==> src/rtl/muldiv_unit.sv <==
// Iterative 32-bit multiply/divide unit with HI/LO registers for the MIPS execute stage.
// One radix-2 step per cycle: 32 CALC cycles, then a FIX cycle applies signs and writes HI/LO.
module muldiv_unit (
  input  logic        clk,
  input  logic        rst,
  input  logic        start,
  input  logic [1:0]  op,
  input  logic [31:0] a,
  input  logic [31:0] b,
  input  logic        mthi,
  input  logic        mtlo,
  input  logic [31:0] wdata,
  output logic        busy,
  output logic        done,
  output logic [31:0] hi,
  output logic [31:0] lo
);

  typedef enum logic [1:0] {StIdle, StCalc, StFix} state_e;

  state_e      state_q, state_d;
  logic [5:0]  cnt_q, cnt_d;
  logic [63:0] acc_q, acc_d;
  logic [31:0] opb_q, opb_d;
  logic [31:0] a_raw_q, a_raw_d;
  logic        div_q, div_d;
  logic        neg_res_q, neg_res_d;
  logic        neg_rem_q, neg_rem_d;
  logic        divz_q, divz_d;
  logic        done_q, done_d;
  logic [31:0] hi_q, hi_d;
  logic [31:0] lo_q, lo_d;

  logic        is_signed;
  logic [31:0] a_mag, b_mag;
  logic [32:0] mul_sum;
  logic [63:0] mul_next;
  logic [32:0] div_shift, div_diff;
  logic [63:0] div_next;
  logic [63:0] prod_neg;
  logic [31:0] quot_fix, rem_fix;

  assign is_signed = op[0];
  assign a_mag     = (is_signed && a[31]) ? (~a + 32'd1) : a;
  assign b_mag     = (is_signed && b[31]) ? (~b + 32'd1) : b;

  // Multiply: acc holds {partial product, remaining multiplier bits}, shifted right each step.
  assign mul_sum  = {1'b0, acc_q[63:32]} + (acc_q[0] ? {1'b0, opb_q} : 33'd0);
  assign mul_next = {mul_sum, acc_q[31:1]};

  // Divide: acc holds {remainder, dividend/quotient}, shifted left each step.
  assign div_shift = acc_q[63:31];
  assign div_diff  = div_shift - {1'b0, opb_q};
  assign div_next  = div_diff[32] ? {div_shift[31:0], acc_q[30:0], 1'b0}
                                  : {div_diff[31:0], acc_q[30:0], 1'b1};

  assign prod_neg = ~acc_q + 64'd1;
  assign quot_fix = neg_res_q ? (~acc_q[31:0] + 32'd1) : acc_q[31:0];
  assign rem_fix  = neg_rem_q ? (~acc_q[63:32] + 32'd1) : acc_q[63:32];

  always_comb begin
    state_d   = state_q;
    cnt_d     = cnt_q;
    acc_d     = acc_q;
    opb_d     = opb_q;
    a_raw_d   = a_raw_q;
    div_d     = div_q;
    neg_res_d = neg_res_q;
    neg_rem_d = neg_rem_q;
    divz_d    = divz_q;
    done_d    = 1'b0;
    hi_d      = hi_q;
    lo_d      = lo_q;

    unique case (state_q)
      StIdle: begin
        if (start) begin
          div_d     = op[1];
          neg_res_d = is_signed & (a[31] ^ b[31]);
          neg_rem_d = is_signed & a[31];
          divz_d    = op[1] & (b == 32'd0);
          a_raw_d   = a;
          cnt_d     = 6'd0;
          if (op[1]) begin
            acc_d = {32'd0, a_mag};
            opb_d = b_mag;
          end else begin
            acc_d = {32'd0, b_mag};
            opb_d = a_mag;
          end
          state_d = StCalc;
        end else begin
          if (mthi) hi_d = wdata;
          if (mtlo) lo_d = wdata;
        end
      end
      StCalc: begin
        acc_d = div_q ? div_next : mul_next;
        cnt_d = cnt_q + 6'd1;
        if (cnt_q == 6'd31) state_d = StFix;
      end
      StFix: begin
        if (!div_q) begin
          hi_d = neg_res_q ? prod_neg[63:32] : acc_q[63:32];
          lo_d = neg_res_q ? prod_neg[31:0]  : acc_q[31:0];
        end else if (divz_q) begin
          hi_d = a_raw_q;
          lo_d = 32'hFFFF_FFFF;
        end else begin
          hi_d = rem_fix;
          lo_d = quot_fix;
        end
        done_d  = 1'b1;
        state_d = StIdle;
      end
      default: state_d = StIdle;
    endcase
  end

  always_ff @(posedge clk) begin
    if (!rst) begin
      state_q   <= StIdle;
      cnt_q     <= 6'd0;
      acc_q     <= 64'd0;
      opb_q     <= 32'd0;
      a_raw_q   <= 32'd0;
      div_q     <= 1'b0;
      neg_res_q <= 1'b0;
      neg_rem_q <= 1'b0;
      divz_q    <= 1'b0;
      done_q    <= 1'b0;
      hi_q      <= 32'd0;
      lo_q      <= 32'd0;
    end else begin
      state_q   <= state_d;
      cnt_q     <= cnt_d;
      acc_q     <= acc_d;
      opb_q     <= opb_d;
      a_raw_q   <= a_raw_d;
      div_q     <= div_d;
      neg_res_q <= neg_res_d;
      neg_rem_q <= neg_rem_d;
      divz_q    <= divz_d;
      done_q    <= done_d;
      hi_q      <= hi_d;
      lo_q      <= lo_d;
    end
  end

  assign busy = (state_q != StIdle);
  assign done = done_q;
  assign hi   = hi_q;
  assign lo   = lo_q;

endmodule

==> config.mk <==
export PLATFORM = asap7
export DESIGN_NAME = muldiv_unit
export DESIGN_NICKNAME = d
export VERILOG_FILES = /design/src/rtl/muldiv_unit.sv
export SDC_FILE = /design/constraint.sdc
export NUM_CORES = 1
export LEC_CHECK = 0
export BUFFER_PORTS_ARGS = -buffer_cell BUFx2_ASAP7_75t_R
export CAP_MARGIN = 30
export CORE_MARGIN = 1.2
export CORE_UTILIZATION = 35
export CORNER = BC
export CTS_CLUSTER_DIAMETER = 25
export CTS_CLUSTER_SIZE = 12
export DETAILED_ROUTE_END_ITERATION = 6
export PLACE_DENSITY = 0.62
export SLEW_MARGIN = 10
export SYNTH_ARGS = -nofsm -noshare
export SYNTH_HDL_FRONTEND = slang
export SYNTH_SLANG_ARGS = --single-unit
==> constraint.sdc <==
# times in ps, capacitances in fF
create_clock -name clk -period 470 [get_ports clk]
set_input_delay 94 -clock clk [delete_from_list [all_inputs] [get_ports clk]]
set_output_delay 94 -clock clk [all_outputs]
set_load 1 [all_outputs]
==> impl_metrics.py, run 1 <==
metrics = {
    "critical_path": {
        "crit_fanout": 30,
        "worstPathArrival_ps": 454,
        "path_class": "reg -> reg",
        "cp-start-kind": "flip-flop",
        "crit_slowest_cell": "DFFHQNx1",
        "path_cells": "INVx1, OA211x2, OR2x2, OA21x2, OA31x2, AO211x2, XNOR2x2, OA211x2, OR3x1, OA211x2",
        "critical_path.most_common_cell": "OA211x2",
        "slowest_delay_ps": 79,
        "crit_path_end_kind": "flip-flop",
        "crit_required_ps": 533,
    },
    "synth": {
        "synth-async-reset-ratio_pct": 0,
        "syn_inst": 2584,
        "ys_seq_area_share_pct": 19.8,
        "syn_area_per_cell_um2": 0.117,
        "syn_area_um2": 302,
        "yosys_warnings": 1,
        "yosysMostFrequentCell": "OA211x2",
        "mappedNetlistNets": 2689,
        "yosysTopAreaCellShare_pct": 19.8,
        "synth_common_cells": "260 x OA211x2, 234 x XNOR2x2, 220 x BUFx2, 210 x AO21x1, 209 x NAND2x1",
        "synthFlopType": "DFFHQNx1",
        "synth_area_leaders": "DFFHQNx1 20%, XNOR2x2 12%, OA211x2 10%",
        "yosys_register_bits": 205,
        "synth_top_area_cell": "DFFHQNx1",
        "synth.distinct_cells": 43,
    },
    "placed_design": {
        "io_buffers": 168,
        "gp_congestion": 0.615,
        "hpwl_mm": 7.22,
        "placed_cells": 2863,
    },
    "route": {
        "wire_per_inst_um": 3.22,
        "viasPerCell": 8.83,
        "drt-pass1-iter-count": 4,
        "drc": 0,
        "first_iter_violations": 620,
        "ant_nets": 0,
        "vias": 25510,
        "wirelength_mm": 9.31,
    },
    "timing": {
        "timing.fmax_mhz": 2560,
        "setup_tns_ps": 0,
        "rsz0062_at_grt": "false",
        "clock_skew_ps": 8.33,
        "hold_viol_final": 0,
        "fin_crit_sh_pct": 83.3,
        "setup_viol": 0,
        "tightest_slew_ps": 201,
        "slew_viol_final": 0,
        "period_minus_slack_ps": 391,
        "relSlewSlack_pct": 37.1,
    },
    "finish": {
        "post-route-util_pct": 37.3,
        "final_cells": 2889,
        "drive_gt1_share_pct": 46.3,
        "diodes": 0,
        "nNetsFinal": 2720,
        "syn2layout_area_growth_pct": 5.47,
    },
    "clock_tree": {
        "clockRootBuffer": "BUFx8",
        "clk_pin_slew_worst_paths_ps": 10,
        "h-tree-depth": 1,
        "cts_setup_buffers": 0,
        "cts_hold_buf": 0,
        "clock_latency_ps": 71,
        "cts_buffers": 21,
        "cts-resized-gates": 0,
        "cts_tree": "done",
        "max-clock-path-buffers": 3,
        "cts_num_sinks": 205,
    },
    "die": {
        "coreArea_um2": 855,
        "rows": 108,
        "die_w_um": 31.8,
        "die_y_um": 31.8,
        "initial_utilization_pct": 35.3,
        "num_io_pins": 169,
        "dieArea_mm2": 0.00101,
    },
    "status": {
        "outcome": "finished clean",
    },
    "hold_path": {
        "hp-class": "reg -> reg",
    },
    "global_route": {
        "grt.total_usage_pct": 10.6,
        "overflow": 0,
        "grt_pass1_wl_mm": 13.3,
        "grt_pass1_vias": 21571,
        "grt_max_degree": 84,
    },
    "power_and_ir_drop": {
        "power.density_mw_per_mm2": 7840,
        "comb_power_share_pct": 40.4,
        "p_seq_share_pct": 32.4,
        "p_clk_share_pct": 27.2,
        "peakVddDrop_v": 0.00385,
        "p_sw_share_pct": 33.6,
        "p_int_mw": 1.66,
        "p_leak_nw": 235,
        "p_sw_mw": 0.840,
    },
    "run": {
        "max_cap_viol_count": 0,
    },
}
-- worst paths after layout --
kind                           endpoint  depth (start not counted)  slack [ps]              startpoint
hold reg to reg     hi[31]$_SDFFE_PN0P_                          2          47     hi[31]$_SDFFE_PN0P_
setup reg to reg  acc_q[0]$_SDFFE_PN0P_                         10          79  acc_q[49]$_SDFFE_PN0P_
setup / recovery  acc_q[0]$_SDFFE_PN0P_                         10          79  acc_q[49]$_SDFFE_PN0P_
hold / removal      hi[31]$_SDFFE_PN0P_                          2          47     hi[31]$_SDFFE_PN0P_
-- flip-flops by register name (all words and copies together) (netlist names) --
register	cells
acc_q	64
a_raw_q	32
hi	32
lo	32
opb_q	32
cnt_q	6
state_q	2
div_q	1
divz_q	1
done	1
neg_rem_q	1
neg_res_q	1
-- per-layer routing --
layer	vias up	global-route usage, %	wire length (um)
M1	9137	-	-
M2	14239	25.3	3530
M3	1943	21.0	4390
M4	191	3.32	1160
M5	0	1.69	223
M6	0	0	0
M7	-	0	0
-- final cells by class --
class / count / area (um2)
clock inverter: 2 / 0.292
fill: 4167 / 536
inverter: 199 / 8.72
multi-input combinational: 1955 / 217
sequential: 205 / 59.8
timing repair buffer: 233 / 18.3
clock buffer: 24 / 6.52
tap: 271 / 7.90
-- per-stage QoR --
stage | power, mW | worst slack (ps) | hold WS [ps] | cell area, um2
floorplan | 1.67 | 48.2 | 44.4 | 302
global placement | 1.82 | 40.8 | 45.8 | 312
detailed placement | 1.82 | 39.8 | 46.1 | 312
CTS | 2.49 | 90.1 | 44.2 | 319
global route | 2.56 | 68.8 | 43.8 | 319
finish | 2.50 | 78.6 | 46.8 | 319
-- power by group through the flow --
stage / Sequential (mW) / Clock, mW / Combinational [mW]
6_report: 0.810 / 0.680 / 1.01
5_1_grt: 0.812 / 0.703 / 1.04
4_1_cts: 0.810 / 0.680 / 0.997
3_5_place_dp: 0.826 / 0 / 0.994
3_3_place_gp: 0.826 / 0 / 0.990
2_1_floorplan: 0.780 / 0 / 0.892
-- cell usage in the layout (no fill, tap or decap), types with 3 or more instances in the layout --
cell type,count
BUFx6f,6
NAND3x1,5
OAI21x1,38
INVx1,198
AO222x2,17
AND2x2,156
AO221x1,19
AND4x1,47
AOI21x1,26
OR4x2,3
BUFx8,3
BUFx2,171
OR3x1,94
XOR2x2,65
DFFHQNx1,203
OA211x2,260
AO211x2,4
OR5x1,3
AO31x2,6
AOI211x1,16
AO22x1,16
XNOR2x2,234
BUFx3,59
BUFx16f,18
NOR2x1,106
OR2x2,65
AND3x1,112
OA22x2,6
OAI22x1,11
AO32x1,56
AO21x1,210
NAND2x1,209
OA21x2,89
MAJx2,35
OR4x1,17
OA31x2,5
AND5x1,12
-- logic make-up (layout without fill, tap and decap cells) --
family / Yosys count / after routing / share of synthesized area, %
XOR/XNOR: 299 / 299 / 15.9
buffers and inverters: 424 / 458 / 8.35
AND/OR/NAND/NOR: 835 / 835 / 24.8
adder cells (fa/ha/maj): 37 / 37 / 1.65
flip-flops: 205 / 205 / 19.8
AO/OA/AOI/OAI: 784 / 784 / 29.5
-- worst max-delay path: cells and delay by family, from the launching register on --
kind | cells | cell delay, ps
buffers and inverters | 1 | 40
AND/OR/NAND/NOR | 2 | 40
XOR/XNOR | 1 | 39
flip-flops | 1 | 79
AO/OA/AOI/OAI | 6 | 161
Note: power is estimated with default switching activity, not from simulation.
==> run 2: changes to the inputs <==
ABC_AREA = 1   (was unset)
PLACE_DENSITY = 0.64   (was 0.62)
clock period = 330 ps   (was 470 ps; I/O delays follow)
==> run 2 against run 1 <==
  * Sequential share of layout area is 1.9 points lower
  * Sequential cell count stayed put
  * Synthesized cell count is 18% higher
  * Die area is 8.7% higher
  * Largest power group unchanged
==> impl_metrics.py, run 2 <==
metrics = {
    "hold_path": {
        "min_from": "a[25]",
        "hp-class": "in -> reg",
    },
    "die": {
        "rows": 113,
        "coreArea_um2": 936,
        "num_io_pins": 169,
        "dieArea_mm2": 0.00110,
        "initial_utilization_pct": 35.3,
        "die_w_um": 33.1,
        "die_y_um": 33.1,
    },
    "placed_design": {
        "pre_cts_ws_ps": 13.8,
        "placed_area_um2": 348,
        "io_buffers": 168,
        "hpwl_mm": 8.76,
        "gp_congestion": 0.635,
    },
    "critical_path": {
        "timing.rr.end": "acc_q[58]$_SDFFE_PN0P_",
        "crit_start": "acc_q[0]$_SDFFE_PN0P_",
        "path_class": "reg -> reg",
        "cp-start-kind": "flip-flop",
        "crit_path_end_kind": "flip-flop",
        "crit_fanout": 29,
        "worstPathArrival_ps": 383,
        "crit_required_ps": 390,
        "r2r_slack_ps": 6,
        "r2r_start": "acc_q[0]$_SDFFE_PN0P_",
        "crit_end": "acc_q[58]$_SDFFE_PN0P_",
        "r2r_cells": 14,
    },
    "timing": {
        "period_minus_slack_ps": 324,
        "clock_skew_ps": 11.1,
        "hold_ws_ps": 14.7,
        "timing.final.ws_setup_ps": 6.38,
        "tightest_slew_ps": 138,
        "hold_viol_final": 0,
        "timing.fmax_mhz": 3090,
        "setup_viol": 0,
        "fin_crit_sh_pct": 98.1,
        "setup_tns_ps": 0,
        "rsz0062_at_grt": "true",
        "slew_viol_final": 0,
        "relSlewSlack_pct": 56.7,
    },
    "status": {
        "outcome": "finished clean",
    },
    "route": {
        "vias": 27691,
        "wl_m4_mm": 1.20,
        "viasPerCell": 7.97,
        "drc": 0,
        "wl_m3_mm": 5.07,
        "wl_m2_mm": 3.92,
        "drt-pass1-iter-count": 4,
        "wire_per_inst_um": 3.06,
        "wirelength_mm": 10.6,
        "first_iter_violations": 400,
        "ant_nets": 0,
    },
    "power_and_ir_drop": {
        "peakVddDrop_v": 0.00395,
        "power.density_mw_per_mm2": 10600,
        "p_leak_nw": 243,
    },
    "global_route": {
        "grt_pass1_wl_mm": 15.0,
        "grt_max_degree": 61,
        "grt_pass1_vias": 23887,
        "grt.total_usage_pct": 11.1,
        "overflow": 0,
    },
    "finish": {
        "multi_input_area_um2": 239,
        "top_register": "acc_q",
        "syn2layout_area_growth_pct": 7.40,
        "nNetsFinal": 3291,
        "diodes": 0,
        "largest_reg_flops": 64,
        "fillers": 4844,
        "mostFrequentLayoutCells": "366 x INVx1, 360 x AO21x1, 299 x NOR2x1",
        "seqCellArea_um2": 59.8,
        "mostFrequentLayoutCell": "INVx1",
        "finalInstanceArea_um2": 355,
        "drive_gt1_share_pct": 29.0,
        "post-route-util_pct": 37.9,
    },
    "synth": {
        "synth_top_area_cell": "DFFHQNx1",
        "synth-async-reset-ratio_pct": 0,
        "synth_common_cells": "369 x INVx1, 360 x AO21x1, 303 x NOR2x1, 280 x AOI21x1, 277 x NAND2x1",
        "mappedNetlistNets": 3165,
        "syn_inst": 3060,
        "synth_area_leaders": "DFFHQNx1 18%, AOI21x1 9.9%, AO21x1 9.5%",
        "yosysTopAreaCellShare_pct": 18.1,
        "synthFlopType": "DFFHQNx1",
        "ys_seq_area_share_pct": 18.1,
        "yosysMostFrequentCell": "INVx1",
        "yosys_register_bits": 205,
        "syn_area_per_cell_um2": 0.108,
        "syn_area_um2": 331,
        "synth.distinct_cells": 44,
        "yosys_warnings": 1,
    },
    "clock_tree": {
        "clock_latency_ps": 74,
        "clockRootBuffer": "BUFx8",
        "h-tree-depth": 1,
        "cts_tree": "done",
        "cts_hold_buf": 0,
        "max-clock-path-buffers": 3,
        "cts_buffers": 21,
        "cts_setup_buffers": 0,
        "cts-resized-gates": 0,
        "clk_pin_slew_worst_paths_ps": 10,
        "cts_num_sinks": 205,
    },
    "run": {
        "max_cap_viol_count": 0,
    },
}
run 2: changes by cell type after synthesis, moves of 170 or more:
cell,previous run,this run
AOI21x1,26,280
OA211x2,260,9
NOR2x1,106,303
XNOR2x2,234,50
OAI21x1,38,209
INVx1,199,369
run 2: routing by layer:
layer  global-route usage (%)  part of all wire (%)
M2                       25.2                    37
M6                          0                     0
M4                       3.15                    11
M7                          0                     0
M5                       2.93                   4.2
M3                       22.7                    48
run 2: layout make-up:
class / count / share of cell area (%)
clock buffers: 27 / 1.90
multi-input cells: 2287 / 67.4
inverters: 381 / 4.76
well taps: 283 / 2.32
flip-flops and latches: 205 / 16.8
clock inverters: 2 / 0.0821
repair buffers: 290 / 6.67
run 2: kinds of logic (layout without fill, tap and decap cells):
group / Yosys count / in the layout / synth area share [%]
AOI/OAI and AO/OA: 1108 / 1108 / 35.9
xor gates and xnor gates: 175 / 175 / 8.52
adders and majority gates: 6 / 6 / 0.282
buffers and inverters: 568 / 700 / 9.58
DFF: 205 / 205 / 18.1
and+or+nand+nor: 998 / 998 / 27.7
run 2: worst min-delay path by stage:
stage	endpoint	slack (ps)	depth (start not counted)
floorplan	a_raw_q[19]$_SDFFE_PN0P_	34	1
global placement	a_raw_q[8]$_SDFFE_PN0P_	35	1
detailed placement	a_raw_q[8]$_SDFFE_PN0P_	36	1
CTS	a_raw_q[25]$_SDFFE_PN0P_	12	2
global route	a_raw_q[25]$_SDFFE_PN0P_	12	2
finish	a_raw_q[25]$_SDFFE_PN0P_	15	2
run 2: power by group:
| part | switching [mW] | internal (mW) |
|---|---|---|
| Sequential | 0.0788 | 1.03 |
| Clock | 0.411 | 0.570 |
| Combinational | 0.952 | 0.723 |
| Total | 1.44 | 2.32 |
run 2: metrics by stage:
stage	total power, mW	instances
6_report	3.77	3475
5_1_grt	3.85	3475
4_1_cts	3.74	3475
3_5_place_dp	2.78	3446
3_3_place_gp	2.78	3446
2_1_floorplan	2.52	3060
run 2: critical path: stages, from the launching register on:
cell      delay [ps]
DFFHQNx2          49
BUFx6f            22
OA21x2            38
NOR2x1            24
NAND2x1           22
NOR2x1            19
AND2x2            22
INVx2              8
NOR2x1             9
OAI21x1           12
INVx1             11
OAI21x1            8
AOI21x1           12
AOI21x1           11
OAI21x1           10
==> run 3: changes to the inputs <==
CELL_PAD_IN_SITES_DETAIL_PLACEMENT = 0   (was unset)
CELL_PAD_IN_SITES_GLOBAL_PLACEMENT = 1   (was unset)
PLACE_DENSITY = 0.76   (was 0.64)
==> run 3 against run 2 <==
  * The flow now finishes with violations (setup timing)
  * Sequential cell count is the same
  * Die area is the same
  * Routed wire length grew 2.0%
  * Sequential share of layout area is essentially flat
  * Critical path depth is the same
  * Register-to-register slack lost 13 ps
  * Global-route usage grew 0.30 points
  * Power is essentially flat
==> impl_metrics.py, run 3 (same netlist as run 2, synthesis figures left out) <==
metrics = {
    "critical_path": {
        "crit_path_end_kind": "flip-flop",
        "cp-start-kind": "flip-flop",
        "crit_slowest_cell": "DFFHQNx1",
        "worstPathArrival_ps": 395,
        "critical_path.most_common_cell": "NAND2x2",
        "path_cells": "INVx1, NOR2x1, FAx1, NAND2x1, AOI21x1, NAND2x1, AOI21x1, OAI21x1, NAND2x2, NAND2x2, NAND2x2, BUFx6f, AOI211x1, OAI21x1",
        "crit_required_ps": 388,
        "slowest_delay_ps": 37,
        "r2r_start": "acc_q[31]$_SDFFE_PN0P_",
        "crit_fanout": 28,
        "r2r_cells": 14,
        "path_class": "reg -> reg",
        "crit_start": "acc_q[31]$_SDFFE_PN0P_",
        "r2r_slack_ps": -7,
        "crit_end": "acc_q[46]$_SDFFE_PN0P_",
        "timing.rr.end": "acc_q[46]$_SDFFE_PN0P_",
    },
    "timing": {
        "hold_viol_final": 0,
        "relSlewSlack_pct": 57.6,
        "clock_skew_ps": 7.08,
        "timing.final.ws_setup_ps": -6.62,
        "tightest_slew_ps": 136,
        "slew_viol_final": 0,
        "hold_ws_ps": 12.7,
        "setup_tns_ps": -6.62,
        "fin_crit_sh_pct": 102,
        "timing.fmax_mhz": 2970,
        "setup_viol": 1,
        "period_minus_slack_ps": 337,
    },
    "placed_design": {
        "io_buffers": 168,
        "pre_cts_ws_ps": 7.19,
        "gp_congestion": 0.646,
        "hpwl_mm": 8.97,
        "placed_area_um2": 348,
    },
    "route": {
        "drt-pass1-iter-count": 6,
        "vias": 27748,
        "wire_per_inst_um": 3.12,
        "first_iter_violations": 398,
        "viasPerCell": 7.99,
        "wl_m4_mm": 1.13,
        "wl_m3_mm": 5.20,
        "wirelength_mm": 10.8,
        "wl_m2_mm": 4.10,
        "drc": 0,
        "ant_nets": 0,
    },
    "global_route": {
        "grt_pass1_vias": 23767,
        "grt_max_degree": 55,
        "grt.total_usage_pct": 11.4,
        "grt_pass1_wl_mm": 15.3,
        "overflow": 0,
    },
    "clock_tree": {
        "clock_latency_ps": 72,
        "cts_num_sinks": 205,
        "clockRootBuffer": "BUFx8",
        "clk_pin_slew_worst_paths_ps": 10,
        "cts_hold_buf": 0,
        "cts_tree": "done",
        "h-tree-depth": 1,
        "max-clock-path-buffers": 3,
        "cts_buffers": 21,
    },
    "power_and_ir_drop": {
        "peakVddDrop_v": 0.00393,
        "p_leak_nw": 243,
        "power.density_mw_per_mm2": 10600,
    },
    "run": {
        "max_cap_viol_count": 0,
    },
    "die": {
        "coreArea_um2": 936,
        "num_io_pins": 169,
        "die_y_um": 33.1,
        "die_w_um": 33.1,
        "dieArea_mm2": 0.00110,
        "initial_utilization_pct": 35.3,
        "rows": 113,
    },
    "finish": {
        "top_register": "acc_q",
        "fillers": 4867,
        "largest_reg_flops": 64,
        "finalInstanceArea_um2": 355,
        "drive_gt1_share_pct": 29.0,
        "syn2layout_area_growth_pct": 7.42,
        "mostFrequentLayoutCell": "INVx1",
        "mostFrequentLayoutCells": "366 x INVx1, 360 x AO21x1, 301 x NOR2x1",
        "diodes": 0,
        "nNetsFinal": 3290,
    },
    "status": {
        "outcome": "finished with violations",
        "failed_checks": "setup timing",
    },
    "hold_path": {
        "hp-class": "in -> reg",
    },
}
## run 3: worst min path at each step
stage                              from                       end  cells after the start
2_1_floorplan  a_raw_q[19]$_SDFFE_PN0P_  a_raw_q[19]$_SDFFE_PN0P_                      1
3_3_place_gp   a_raw_q[16]$_SDFFE_PN0P_  a_raw_q[16]$_SDFFE_PN0P_                      1
3_5_place_dp    a_raw_q[8]$_SDFFE_PN0P_   a_raw_q[8]$_SDFFE_PN0P_                      1
4_1_cts                           a[25]  a_raw_q[25]$_SDFFE_PN0P_                      2
5_1_grt                           a[25]  a_raw_q[25]$_SDFFE_PN0P_                      2
6_report                          a[25]  a_raw_q[25]$_SDFFE_PN0P_                      2
## run 3: power breakdown
part           internal [mW]  switching (mW)  total [mW]  leakage (nW)
clock                  0.570           0.409       0.979          6.85
combinational          0.724           0.949        1.67           203
sequential              1.03          0.0846        1.11          33.4
total                   2.32            1.44        3.77           243
## run 3: area by class of cell
type,count,area (um2),area share [%]
Sequential cell,205,59.8,16.8
Timing Repair Buffer,289,23.8,6.71
Clock inverter,2,0.292,0.0821
Inverter,381,16.9,4.76
Clock buffer,27,6.74,1.90
Tap cell,283,8.25,2.32
Multi-Input combinational cell,2287,239,67.4
## run 3: what timing repair did
| action | CTS | global route |
|---|---|---|
| resized for setup | 0 | 3 |
| setup buffers | 0 | 1 |
| setup endpoints to repair | 0 | 8 |
## run 3: stage by stage
stage / util [%] / instances / total power, mW
after floorplan: - / 3060 / 2.52
after global placement: 37.2 / 3444 / 2.78
after detailed placement: 37.2 / 3444 / 2.79
after CTS: 37.9 / 3473 / 3.75
after global routing: 37.9 / 3474 / 3.85
final: 37.9 / 3474 / 3.77
## run 3: layer usage
| metal | global-route usage (%) | part of all wire [%] | up-vias |
|---|---|---|---|
| M1 | - | - | 10288 |
| M2 | 26.3 | 38 | 15410 |
| M3 | 23.2 | 48 | 1811 |
| M4 | 3.23 | 10 | 231 |
| M5 | 2.72 | 3.8 | 6 |
| M6 | 0 | 0.046 | 2 |
| M7 | 0.0201 | 0 | - |
## run 3: critical path: cells and delay by family (launching register included)
kind                     cells  cell delay (ps)
flip-flops                   1               37
adder cells (fa/ha/maj)      1               28
AND/OR/NAND/NOR              6               86
AO/OA/AOI/OAI                5              104
buffers and inverters        2               36
